===== src/rtl/gpio_debounce_irq_if.sv =====
// Signal bundle between raw board pins / core GPIO ports and the input conditioner.
interface gpio_debounce_irq_if #(
  parameter int N_CH = 4
);
  logic [N_CH-1:0] in_raw;
  logic [N_CH-1:0] irq_mask;
  logic [N_CH-1:0] irq_clear;
  logic [N_CH-1:0] level;
  logic [N_CH-1:0] rise;
  logic [N_CH-1:0] fall;
  logic [N_CH-1:0] irq_pending;
  logic            irq;

  modport master (
    output in_raw, irq_mask, irq_clear,
    input  level, rise, fall, irq_pending, irq
  );

  modport slave (
    input  in_raw, irq_mask, irq_clear,
    output level, rise, fall, irq_pending, irq
  );
endinterface


===== src/rtl/gpio_debounce_irq.sv =====
// N-channel switch/key conditioner: synchroniser, polarity fix, counter debounce,
// edge pulses and sticky interrupt-pending flags with mask and clear.
module gpio_debounce_irq #(
  parameter int              N_CH            = 4,
  parameter int              DEBOUNCE_CYCLES = 500000,
  parameter logic [N_CH-1:0] INVERT          = '0,
  parameter logic [N_CH-1:0] IRQ_RISE        = '1,
  parameter logic [N_CH-1:0] IRQ_FALL        = '0
) (
  input  logic               clock,
  input  logic               reset,
  gpio_debounce_irq_if.slave bus
);

  localparam int              CNT_W    = $clog2(DEBOUNCE_CYCLES + 1);
  localparam logic [CNT_W-1:0] CNT_LAST = CNT_W'(DEBOUNCE_CYCLES - 1);
  localparam logic [CNT_W-1:0] CNT_ONE  = CNT_W'(1);

  logic [N_CH-1:0]            sync0_q, sync0_d;
  logic [N_CH-1:0]            sync1_q, sync1_d;
  logic [N_CH-1:0]            level_q, level_d;
  logic [N_CH-1:0]            rise_q, rise_d;
  logic [N_CH-1:0]            fall_q, fall_d;
  logic [N_CH-1:0]            pending_q, pending_d;
  logic                       irq_q, irq_d;
  logic [N_CH-1:0][CNT_W-1:0] cnt_q, cnt_d;
  logic [N_CH-1:0]            samp;
  logic [N_CH-1:0]            pend_set;

  assign samp = sync1_q ^ INVERT;

  // Pending sets in the same cycle as the accepted edge, so irq and the flag rise together.
  always_comb begin
    sync0_d  = bus.in_raw;
    sync1_d  = sync0_q;
    level_d  = level_q;
    rise_d   = '0;
    fall_d   = '0;
    cnt_d    = cnt_q;
    for (int i = 0; i < N_CH; i++) begin
      if (samp[i] == level_q[i]) begin
        cnt_d[i] = '0;
      end else if (cnt_q[i] == CNT_LAST) begin
        level_d[i] = samp[i];
        rise_d[i]  = samp[i];
        fall_d[i]  = ~samp[i];
        cnt_d[i]   = '0;
      end else begin
        cnt_d[i] = cnt_q[i] + CNT_ONE;
      end
    end
    pend_set  = (rise_d & IRQ_RISE) | (fall_d & IRQ_FALL);
    pending_d = pend_set | (pending_q & ~bus.irq_clear);
    irq_d     = |(pending_d & bus.irq_mask);
  end

  // Synchroniser resets to INVERT so the corrected sample starts at 0 and no edge follows reset.
  always_ff @(posedge clock or negedge reset) begin
    if (!reset) begin
      sync0_q   <= INVERT;
      sync1_q   <= INVERT;
      level_q   <= '0;
      rise_q    <= '0;
      fall_q    <= '0;
      pending_q <= '0;
      irq_q     <= 1'b0;
      cnt_q     <= '0;
    end else begin
      sync0_q   <= sync0_d;
      sync1_q   <= sync1_d;
      level_q   <= level_d;
      rise_q    <= rise_d;
      fall_q    <= fall_d;
      pending_q <= pending_d;
      irq_q     <= irq_d;
      cnt_q     <= cnt_d;
    end
  end

  assign bus.level       = level_q;
  assign bus.rise        = rise_q;
  assign bus.fall        = fall_q;
  assign bus.irq_pending = pending_q;
  assign bus.irq         = irq_q;

endmodule


===== src/flat_wrapper.sv =====
// flat-port wrapper written by rule: the top's interface ports become plain ports
module gpio_debounce_irq_flat 
#(
  parameter int              N_CH            = 4,
  parameter int              DEBOUNCE_CYCLES = 500000,
  parameter logic [N_CH-1:0] INVERT          = '0,
  parameter logic [N_CH-1:0] IRQ_RISE        = '1,
  parameter logic [N_CH-1:0] IRQ_FALL        = '0
)
  (clock, reset, bus_in_raw, bus_irq_mask, bus_irq_clear, bus_level, bus_rise, bus_fall, bus_irq_pending, bus_irq);
  gpio_debounce_irq_if #(.N_CH(N_CH)) bus_i ();
  input  logic clock;
  input  logic reset;
  input wire logic [$bits(bus_i.in_raw)-1:0] bus_in_raw;
  input wire logic [$bits(bus_i.irq_mask)-1:0] bus_irq_mask;
  input wire logic [$bits(bus_i.irq_clear)-1:0] bus_irq_clear;
  output wire logic [$bits(bus_i.level)-1:0] bus_level;
  output wire logic [$bits(bus_i.rise)-1:0] bus_rise;
  output wire logic [$bits(bus_i.fall)-1:0] bus_fall;
  output wire logic [$bits(bus_i.irq_pending)-1:0] bus_irq_pending;
  output wire logic [$bits(bus_i.irq)-1:0] bus_irq;
  assign bus_i.in_raw = bus_in_raw;
  assign bus_i.irq_mask = bus_irq_mask;
  assign bus_i.irq_clear = bus_irq_clear;
  assign bus_level = bus_i.level;
  assign bus_rise = bus_i.rise;
  assign bus_fall = bus_i.fall;
  assign bus_irq_pending = bus_i.irq_pending;
  assign bus_irq = bus_i.irq;
  gpio_debounce_irq #(.N_CH(N_CH), .DEBOUNCE_CYCLES(DEBOUNCE_CYCLES), .INVERT(INVERT), .IRQ_RISE(IRQ_RISE), .IRQ_FALL(IRQ_FALL)) u_core (.clock(clock), .reset(reset), .bus(bus_i));
endmodule

===== config.mk =====
export PLATFORM = ihp-sg13g2
export DESIGN_NAME = gpio_debounce_irq_flat
export DESIGN_NICKNAME = d
export VERILOG_FILES = /design/src/rtl/gpio_debounce_irq_if.sv /design/src/rtl/gpio_debounce_irq.sv /design/src/flat_wrapper.sv
export SDC_FILE = /design/constraint.sdc
export NUM_CORES = 1
export LEC_CHECK = 0
export BUFFER_PORTS_ARGS = -buffer_cell sg13g2_buf_2
export CORE_MARGIN = 30
export CORE_UTILIZATION = 30
export DETAILED_ROUTE_END_ITERATION = 10
export PLACE_DENSITY_LB_ADDON = 0.05
export RECOVER_POWER = 100
export SLEW_MARGIN = 20
export SYNTH_ARGS = -nofsm -noshare
export SYNTH_HDL_FRONTEND = slang
export SYNTH_SLANG_ARGS = --single-unit
export TNS_END_PERCENT = 20

===== constraint.sdc =====
create_clock -name clock -period 2.9 [get_ports clock]
set_input_delay 0.435 -clock clock [delete_from_list [all_inputs] [get_ports clock]]
set_output_delay 0.435 -clock clock [all_outputs]
set_load 0.1 [all_outputs]

==> flow_summary.yaml, run 1 <==
status:
  outcome: "complete, but fails checks"
  violated_checks: "fanout limit"
floorplan:
  start_util: 0.3021
  num_rows: 44
  design.core.area_um2: 27700
  die_h_um: 227.0
  boundaryPins: 31
  num_tap_cells: 0
  die_area_um2: 51540
  die_x_um: 227.0
setup_path:
  worst-endpoint-arrival_ps: 1750
  critical-path-max-stage-delay_ps: 360
  timing_worst_setup_path_type: "register to register"
  worst_path_dominant_cell_family: "simple AND/OR/NAND/NOR gates"
  critical_path.max_fanout: 7
  crit_path_top_delay_cell: "sg13g2_nand4_1"
  cp.required_ps: 3080
  path_cells: "nand4_1, nor2_1, nand4_1, nand2_1, nor2_1"
  worst_setup_path_end_kind: "register"
  worstSetupStartpointType: "register"
  worst-path-buf-inv: 0
power_and_ir_drop:
  max-vdd-ir-drop_mv: 4.955
  power_leakage_uw: 1.183
  power.density_nw_per_um2: 342.6
  total_power_uw: 3222
sta:
  drv_fanout: 1
  setup_violations: 0
  finalHoldViolations: 0
  min_period_over_period: 0.5439
  setup_slack_after_layout_ps: 1323
  headroom_to_the_max_slew_limit: 0.8284
  setup-tns-final_ps: 0
  max_freq_mhz: 633.9
  worstMarginPinSlew_ps: 430.2
  slew_violations: 0
  fin_worst_skew_ps: 3.045
  layout_min_cycle_time_ps: 1577
  unrepaired_setup_endpoints_after_global_routing: "no"
global_routing:
  grt_pass1_wl_mm: 21.07
  grt_antenna_before_repair: 0
  grt_max_degree: 17
  grtUsageTotal: 0.03671
  grt_pass1_vias: 3276
  global_route.overflow_total: 0
clock_tree:
  clkTransAtPathRegs_ps: 30
  cts_tree: "done"
  cts-hold-fix-buffers: 0
  htree_num_levels: 4
  longest_clk_path_bufs: 2
  clk_root_buffer_cell: "sg13g2_buf_8"
  clock_sinks: 101
  post_cts_resize_count: 0
  setup_fix_bufs_post_cts: 0
  tritoncts_buffer_count: 17
  clock_latency_on_the_worst_skew_pair_ps: 300
logic_synthesis:
  yosys.cell_types.count: 26
  synth.yosys.warnings: 1
  net_count_synth: 456
  synth_cells: 442
  synth_seq_area_share: 0.5913
  synthesis.area_per_instance_um2: 18.93
  postSynthRegisterBits: 101
  mappedNetlistArea_um2: 8368
finish:
  area_of_combinational_cells_with_multiple_inputs_um2: 3123
  layout.area.seq_um2: 4948
  finalNetCount: 512
  antenna_cells: 0
  drive_above_1_share: 0.06509
  fillerInstances: 1795
  area_growth_syn_to_layout_pct: 12.36
place:
  dp_slack_ps: 1301
  half_perimeter_wire_length_of_the_detailed_placement_result_mm: 9.973
  place.port_buffers: 30
  globalplace.congestion: 0.4832
routing:
  drt_initial_violations: 72
  detailedRoute.firstPassIterationCount: 4
  postRouteWirelength_mm: 13.24
  detail_route.drc_violations: 0
  wl_per_cell_um: 26.12
  vias_per_cell: 5.903
  detail-route-antenna-nets: 0
  dr_total_vias: 2993
flow_run:
  drv_cap: 0
hold_path:
  worst_hold_path_type: "register to register"
[layer usage]
layer,part of all wire,wire length (um),track usage,up-vias
Metal5,0,0,0,-
Metal4,0.0021,28,0,0
Metal3,0.45,5929,0.06020,10
Metal1,-,-,-,1648
Metal2,0.55,7285,0.08948,1335
[kinds of logic after synthesis]
family	share of synthesized area
muxes	0.008673
AOI/OAI and AO/OA	0.004337
xor gates and xnor gates	0.1318
and+or+nand+nor	0.2327
buffers and inverters	0.03122
DFF	0.5913
[placed cells by master, fill, tap and decap left out, types with 7 or more instances in the layout]
master / netlist / routed
sg13g2_and4_1: 7 / 7
sg13g2_buf_1: 6 / 41
sg13g2_buf_16: 0 / 16
sg13g2_buf_2: 7 / 11
sg13g2_dfrbpq_1: 101 / 101
sg13g2_inv_1: 23 / 34
sg13g2_nand2_1: 26 / 29
sg13g2_nand2b_1: 9 / 9
sg13g2_nand3_1: 24 / 24
sg13g2_nand4_1: 16 / 16
sg13g2_nor2_1: 89 / 91
sg13g2_nor3_1: 10 / 11
sg13g2_nor4_1: 10 / 11
sg13g2_xnor2_1: 40 / 40
sg13g2_xor2_1: 36 / 36
[Yosys cell counts]
| cell type | number | area share |
|---|---|---|
| sg13g2_dfrbpq_1 | 101 | 0.59 |
| sg13g2_mux2_1 | 4 | 0.0087 |
| sg13g2_buf_1 | 6 | 0.0052 |
| sg13g2_nor2_2 | 3 | 0.0039 |
| sg13g2_and2_1 | 6 | 0.0065 |
| sg13g2_nor2_1 | 89 | 0.077 |
| sg13g2_nor3_1 | 10 | 0.011 |
| sg13g2_inv_1 | 23 | 0.015 |
| sg13g2_nand2_2 | 3 | 0.0039 |
| sg13g2_nand2_1 | 26 | 0.023 |
| sg13g2_buf_4 | 2 | 0.0035 |
| sg13g2_and3_1 | 2 | 0.0030 |
| sg13g2_nand3_1 | 24 | 0.026 |
| sg13g2_nor4_2 | 2 | 0.0052 |
| sg13g2_xor2_1 | 36 | 0.062 |
| sg13g2_nand2b_1 | 9 | 0.0098 |
| sg13g2_and4_1 | 7 | 0.012 |
| sg13g2_nand4_1 | 16 | 0.021 |
| sg13g2_o21ai_1 | 4 | 0.0043 |
| sg13g2_or4_1 | 2 | 0.0035 |
| sg13g2_or2_1 | 2 | 0.0022 |
| sg13g2_buf_2 | 7 | 0.0076 |
| sg13g2_nor4_1 | 10 | 0.013 |
| sg13g2_xnor2_1 | 40 | 0.069 |
| sg13g2_nor2b_1 | 4 | 0.0043 |
| sg13g2_nor3_2 | 4 | 0.0078 |
[registers in the layout, summed over array words and instances, names as in the netlist]
register / flops
u_core.cnt_q: 76
u_core.bus.fall: 4
u_core.bus.irq_pending: 4
u_core.bus.level: 4
u_core.bus.rise: 4
u_core.samp: 4
u_core.sync0_q: 4
u_core.bus.irq: 1
[per-stage QoR]
stage                     hold slack, ps  std cells  instance area, um^2  utilization
after floorplan                    183.6        442                 8368            -
after global placement             186.0        479                 8664       0.3127
after detailed placement           185.8        479                 8664       0.3127
after CTS                          194.5        507                 9473       0.3420
after global routing               192.6        507                 9402       0.3394
final                              192.7        507                 9402       0.3394
[area by class of cell]
cell class	instances	share of cell area
clock inverter	11	0.006368
multi-input combinational	303	0.3321
inverter	23	0.01332
timing repair buffer	52	0.04226
sequential	101	0.5262
clock buffer	17	0.07970
[report_power, final]
group          internal, uW  total (uW)  switching, uW
Combinational          18.4        55.9           37.6
Clock                   837        1250            415
Sequential             1900        1910           11.3
[path summary, 6_finish.rpt]
| check | start | endpoint | slack, ps | cells past startpoint |
|---|---|---|---|---|
| setup / recovery | u_core.cnt_q[38]$_DFF_PN0_ | u_core.cnt_q[54]$_DFF_PN0_ | 1320 | 5 |
| hold / removal | u_core.sync0_q[0]$_DFF_PN0_ | u_core.samp[0]$_DFF_PN0_ | 190 | 0 |
| setup reg to reg | u_core.cnt_q[38]$_DFF_PN0_ | u_core.cnt_q[54]$_DFF_PN0_ | 1320 | 5 |
| hold reg to reg | u_core.sync0_q[0]$_DFF_PN0_ | u_core.samp[0]$_DFF_PN0_ | 190 | 0 |
| max in group asynchronous | reset | u_core.cnt_q[34]$_DFF_PN0_ | 1730 | 4 |
| min in group asynchronous | reset | u_core.cnt_q[64]$_DFF_PN0_ | 450 | 1 |
No activity file was read; power rests on OpenSTA's default activity.
==> run 2: changes to the inputs <==
==> constraint.sdc (replaced) <==
create_clock -name clock -period 1.6 [get_ports clock]
set_input_delay 0.24 -clock clock [delete_from_list [all_inputs] [get_ports clock]]
set_output_delay 0.24 -clock clock [all_outputs]
set_load 0.1 [all_outputs]
==> run 2 against run 1 <==
  * The run still ends with fanout limit unresolved
  * First-iteration DRC count grew 67%
  * Via count grew 1.7%
  * Non-clock buffer count grew 9
  * Final area grew 1.0%
  * Total power grew 82%
  * Hold slack lost 160 ps
  * Clock skew is essentially flat
  * Global-route usage is essentially flat
  * Cell count grew 1.8%
  * Critical path type unchanged
==> flow_summary.yaml, run 2 (same netlist as run 1, synthesis figures left out) <==
clock_tree:
  clkTransAtPathRegs_ps: 30
  htree_num_levels: 4
  tritoncts_buffer_count: 17
  longest_clk_path_bufs: 2
  clock_sinks: 101
  clock_latency_on_the_worst_skew_pair_ps: 300
  setup_fix_bufs_post_cts: 0
  clk_root_buffer_cell: "sg13g2_buf_8"
  cts_tree: "done"
floorplan:
  die_area_um2: 51540
  design.core.area_um2: 27700
  die_x_um: 227.0
  die_h_um: 227.0
  boundaryPins: 31
  num_tap_cells: 0
  start_util: 0.3021
  num_rows: 44
status:
  violated_checks: "fanout limit"
  outcome: "complete, but fails checks"
routing:
  drt_initial_violations: 120
  wl_metal3_mm: 6.042
  wl_metal4_um: 37
  wl_per_cell_um: 25.91
  vias_per_cell: 5.897
  detailed_routing_wirelength_on_metal2_mm: 7.290
  detailedRoute.firstPassIterationCount: 4
  postRouteWirelength_mm: 13.37
  detail_route.drc_violations: 0
  detail-route-antenna-nets: 0
  dr_total_vias: 3043
hold_path:
  hold_depth: 1
  worst_hold_path_type: "primary input to register"
  whs_endpoint: "u_core.sync0_q[2]$_DFF_PN0_"
  worstHoldStart: "bus_in_raw[2]"
finish:
  area_of_combinational_cells_with_multiple_inputs_um2: 3137
  most_frequent_standard_cell_in_the_layout_excluding_fill_and_tap_cells: "sg13g2_dfrbpq_1"
  largest_register_ff_count: 76
  drive_above_1_share: 0.06783
  finalNetCount: 521
  area_growth_syn_to_layout_pct: 13.53
  mostFrequentLayoutCells: "101 x sg13g2_dfrbpq_1, 91 x sg13g2_nor2_1, 48 x sg13g2_buf_1"
  largest-register: "u_core.cnt_q"
  layout.area.seq_um2: 4948
  antenna_cells: 0
  fillerInstances: 1788
setup_path:
  end_of_the_worst_register_to_register_path: "u_core.cnt_q[24]$_DFF_PN0_"
  worstSetupStartpointType: "register"
  cp.required_ps: 1780
  timing_worst_setup_path_type: "register to register"
  regToRegStartpoint: "u_core.cnt_q[19]$_DFF_PN0_"
  critical_path.max_fanout: 7
  worst-endpoint-arrival_ps: 1550
  worst_setup_path_end_kind: "register"
  timing.reg2reg.setup_slack_ps: 230
  rr_worst_depth: 6
sta:
  max_freq_mhz: 731.2
  setup-tns-final_ps: 0
  finalHoldViolations: 0
  setup_slack_after_layout_ps: 232.5
  layout_min_cycle_time_ps: 1368
  min_period_over_period: 0.8547
  drv_fanout: 1
  worstMarginPinSlew_ps: 433.2
  fin_worst_skew_ps: 3.478
  headroom_to_the_max_slew_limit: 0.8272
  setup_violations: 0
  unrepaired_setup_endpoints_after_global_routing: "no"
  slew_violations: 0
global_routing:
  grt_antenna_before_repair: 0
  global_route.overflow_total: 0
  grt_pass1_wl_mm: 21.28
  grtUsageTotal: 0.03678
  grt_pass1_vias: 3303
  grt_max_degree: 17
flow_run:
  drv_cap: 0
place:
  half_perimeter_wire_length_of_the_detailed_placement_result_mm: 10.02
  dp_slack_ps: 258.2
  place.port_buffers: 30
  globalplace.congestion: 0.4834
power_and_ir_drop:
  power_leakage_uw: 1.175
  total_power_uw: 5856
  max-vdd-ir-drop_mv: 11.18
  power.density_nw_per_um2: 616.4
==> run 2: how the worst max path moves through the flow <==
| stage | startpoint | end | slack [ps] | depth (start not counted) |
|---|---|---|---|---|
| after floorplan | u_core.cnt_q[57]$_DFF_PN0_ | u_core.bus.irq$_DFF_PN0_ | 470 | 8 |
| after global placement | u_core.cnt_q[19]$_DFF_PN0_ | u_core.cnt_q[34]$_DFF_PN0_ | 270 | 6 |
| after detailed placement | u_core.cnt_q[19]$_DFF_PN0_ | u_core.cnt_q[33]$_DFF_PN0_ | 260 | 6 |
| after CTS | u_core.cnt_q[19]$_DFF_PN0_ | u_core.cnt_q[34]$_DFF_PN0_ | 260 | 6 |
| after global routing | u_core.cnt_q[19]$_DFF_PN0_ | u_core.cnt_q[37]$_DFF_PN0_ | 80 | 6 |
| final | u_core.cnt_q[19]$_DFF_PN0_ | u_core.cnt_q[24]$_DFF_PN0_ | 230 | 6 |
==> run 2: power breakdown <==
group	total, uW	switching [uW]	internal (uW)
logic	107	70.2	37.1
clock network	2280	763	1520
registers	3470	20.4	3450
total	5860	854	5000
==> run 2: worst max-delay path, cell delays in order, from the launching register on <==
cell and delay (ps):
sg13g2_dfrbpq_1 220, sg13g2_nand4_1 240, sg13g2_nor2_1 230, sg13g2_nand4_1 220, sg13g2_buf_1 170, sg13g2_nand2_2 100, sg13g2_nor2_1 60
==> run 2: metrics by stage <==
step / util / area [um^2] / hold slack, ps / std cells
floorplan: - / 8368 / 183.6 / 442
global placement: 0.3150 / 8727 / 185.2 / 486
detailed placement: 0.3150 / 8727 / 185.3 / 486
CTS: 0.3442 / 9536 / 6.257 / 514
global route: 0.3429 / 9500 / 1.007 / 516
finish: 0.3429 / 9500 / 30.84 / 516
==> run 2: layer usage <==
layer   GRT usage  part of all wire  vias up
Metal1          -                 -     1659
Metal2    0.08862              0.55     1374
Metal3    0.06114              0.45       10
Metal4          0            0.0028        0
Metal5          0                 0        -
==> run 2: timing repair <==
| action | in CTS | in global routing |
|---|---|---|
| gates resized for setup | 0 | 0 |
| endpoints found under the setup margin | 0 | 0 |
| hold endpoints to repair | 0 | 2 |
| hold buffers | 0 | 2 |
==> run 2: final cells by class <==
cell class	count	area share
Timing Repair Buffer	61	0.05061
Clock inverter	11	0.006303
Clock buffer	17	0.07888
Multi-Input combinational cell	303	0.3302
Sequential cell	101	0.5208
Inverter	23	0.01318
==> run 3: changes to the inputs <==
--- a/config.mk
+++ b/config.mk
@@ -8,9 +8,11 @@
 export BUFFER_PORTS_ARGS = -buffer_cell sg13g2_buf_2
 export CORE_MARGIN = 30
 export CORE_UTILIZATION = 30
+export CTS_CLUSTER_DIAMETER = 150
 export DETAILED_ROUTE_END_ITERATION = 10
 export PLACE_DENSITY_LB_ADDON = 0.05
 export RECOVER_POWER = 100
+export SETUP_SLACK_MARGIN = 0.02
 export SLEW_MARGIN = 20
 export SYNTH_ARGS = -nofsm -noshare
 export SYNTH_HDL_FRONTEND = slang
==> constraint.sdc (replaced) <==
create_clock -name clock -period 1.5 [get_ports clock]
set_input_delay 0.225 -clock clock [delete_from_list [all_inputs] [get_ports clock]]
set_output_delay 0.225 -clock clock [all_outputs]
set_load 0.1 [all_outputs]
==> run 3 against run 2 <==
  * The run still ends with fanout limit unresolved
  * Sequential share of layout area fell by 0.19 points
  * Sequential power rose by 6.6%
  * Global-route usage barely moved
  * Die area did not move
  * Clock skew fell by 0.52 ps
  * Non-clock buffer count rose by 3
  * Routed wire length rose by 1.0%
  * Largest cell class unchanged
  * Largest power group unchanged
==> flow_summary.yaml, run 3 (same netlist as run 1, synthesis figures left out) <==
setup_path:
  critical-path-max-stage-delay_ps: 280
  rr_worst_depth: 6
  cp.required_ps: 1680
  worst-path-buf-inv: 1
  cp-startpoint: "u_core.cnt_q[19]$_DFF_PN0_"
  worst-endpoint-arrival_ps: 1480
  regToRegStartpoint: "u_core.cnt_q[19]$_DFF_PN0_"
  critical_path.max_fanout: 5
  crit_path_top_delay_cell: "sg13g2_or4_1"
  worst_path_dominant_cell_family: "simple AND/OR/NAND/NOR gates"
  timing.reg2reg.setup_slack_ps: 200
  worst_setup_path_end_kind: "register"
  end_of_the_worst_register_to_register_path: "u_core.cnt_q[37]$_DFF_PN0_"
  timing_worst_setup_path_type: "register to register"
  path_cells: "nand4_1, or4_1, buf_1, nor3_2, xnor2_1, nor2_1"
  worstSetupStartpointType: "register"
clock_tree:
  tritoncts_buffer_count: 17
  htree_num_levels: 4
  clock_latency_on_the_worst_skew_pair_ps: 300
  cts_tree: "done"
  clk_root_buffer_cell: "sg13g2_buf_8"
  setup_fix_bufs_post_cts: 0
  clkTransAtPathRegs_ps: 30
  clock_sinks: 101
  longest_clk_path_bufs: 2
finish:
  largest_register_ff_count: 76
  most_frequent_standard_cell_in_the_layout_excluding_fill_and_tap_cells: "sg13g2_dfrbpq_1"
  antenna_cells: 0
  area_growth_syn_to_layout_pct: 13.94
  largest-register: "u_core.cnt_q"
  final_cell_count_no_fill: 519
  layout.core_utilization: 0.3442
  drive_above_1_share: 0.06936
  mostFrequentLayoutCells: "101 x sg13g2_dfrbpq_1, 90 x sg13g2_nor2_1, 50 x sg13g2_buf_1"
  finalNetCount: 524
hold_path:
  hold_depth: 1
  whs_endpoint: "u_core.sync0_q[1]$_DFF_PN0_"
  worstHoldStart: "bus_in_raw[1]"
  worst_hold_path_type: "primary input to register"
sta:
  layout_min_cycle_time_ps: 1301
  headroom_to_the_max_slew_limit: 0.8264
  min_period_over_period: 0.8673
  worstMarginPinSlew_ps: 435.3
  drv_fanout: 1
  unrepaired_setup_endpoints_after_global_routing: "no"
  max_freq_mhz: 768.6
  setup-tns-final_ps: 0
  setup_violations: 0
  slew_violations: 0
  finalHoldViolations: 0
  fin_worst_skew_ps: 2.960
global_routing:
  global_route.overflow_total: 0
  grtUsageTotal: 0.03725
  grt_antenna_before_repair: 0
  grt_max_degree: 17
  grt_pass1_vias: 3339
  grt_pass1_wl_mm: 21.61
floorplan:
  num_tap_cells: 0
  boundaryPins: 31
  start_util: 0.3021
  die_area_um2: 51540
  die_h_um: 227.0
  design.core.area_um2: 27700
  die_x_um: 227.0
  num_rows: 44
routing:
  drt_initial_violations: 88
  detailedRoute.firstPassIterationCount: 4
  dr_total_vias: 3080
  detail-route-antenna-nets: 0
  wl_per_cell_um: 26.03
  vias_per_cell: 5.934
  detail_route.drc_violations: 0
  postRouteWirelength_mm: 13.51
flow_run:
  drv_cap: 0
place:
  half_perimeter_wire_length_of_the_detailed_placement_result_mm: 10.22
  place.port_buffers: 30
  dp.cells: 488
  globalplace.congestion: 0.4845
status:
  violated_checks: "fanout limit"
  outcome: "complete, but fails checks"
power_and_ir_drop:
  power_leakage_uw: 1.175
  max-vdd-ir-drop_mv: 4.034
  power.density_nw_per_um2: 654.4
-- run 3: cell types whose count changed in the layout (fill, tap and decap cells not counted), sizes merged --
cell	delta
dlygate4sd3	+1
buf	+2
-- run 3: metal layers --
layer	GRT usage	vias to the layer above	wire length [um]
Metal1	-	1675	-
Metal2	0.09408	1384	7516
Metal3	0.05854	21	5896
Metal4	0	0	93
Metal5	0	-	0
-- run 3: final cells by class --
class	instances	area, um^2
clock inverter	11	59.88
multi-input combinational	303	3141
clock buffer	17	749.3
sequential	101	4948
timing repair buffer	64	511.7
fill	1790	18170
inverter	23	125.2
-- run 3: repair_timing --
| item | in CTS | in global routing |
|---|---|---|
| hold buffers | 3 | 0 |
| gates resized for setup | 0 | 0 |
| endpoints found under the hold margin | 3 | 0 |
-- run 3: worst max path at each step --
stage                                       endpoint  slack (ps)  cells past startpoint
after floorplan             u_core.bus.irq$_DFF_PN0_         370                      8
after global placement    u_core.cnt_q[37]$_DFF_PN0_         230                      6
after detailed placement  u_core.cnt_q[37]$_DFF_PN0_         190                      6
after CTS                 u_core.cnt_q[35]$_DFF_PN0_         200                      6
after global routing      u_core.cnt_q[27]$_DFF_PN0_          60                      6
final                     u_core.cnt_q[37]$_DFF_PN0_         200                      6
-- run 3: per-stage QoR --
stage          instance area (um^2)  hold slack [ps]  total power [uW]  worst slack [ps]
2_1_floorplan                  8368            183.6              3772             368.9
3_3_place_gp                   8735            183.7              3848             227.9
3_5_place_dp                   8735            184.2              3849             194.1
4_1_cts                        9593            5.019              6319             199.5
5_1_grt                        9535            14.33              6421             60.13
6_report                       9535            23.52              6240             199.0
-- run 3: power by group --
part | switching [uW] | internal, uW
registers | 22.2 | 3680
clock network | 808 | 1620
logic | 73.4 | 40.6
total | 904 | 5330
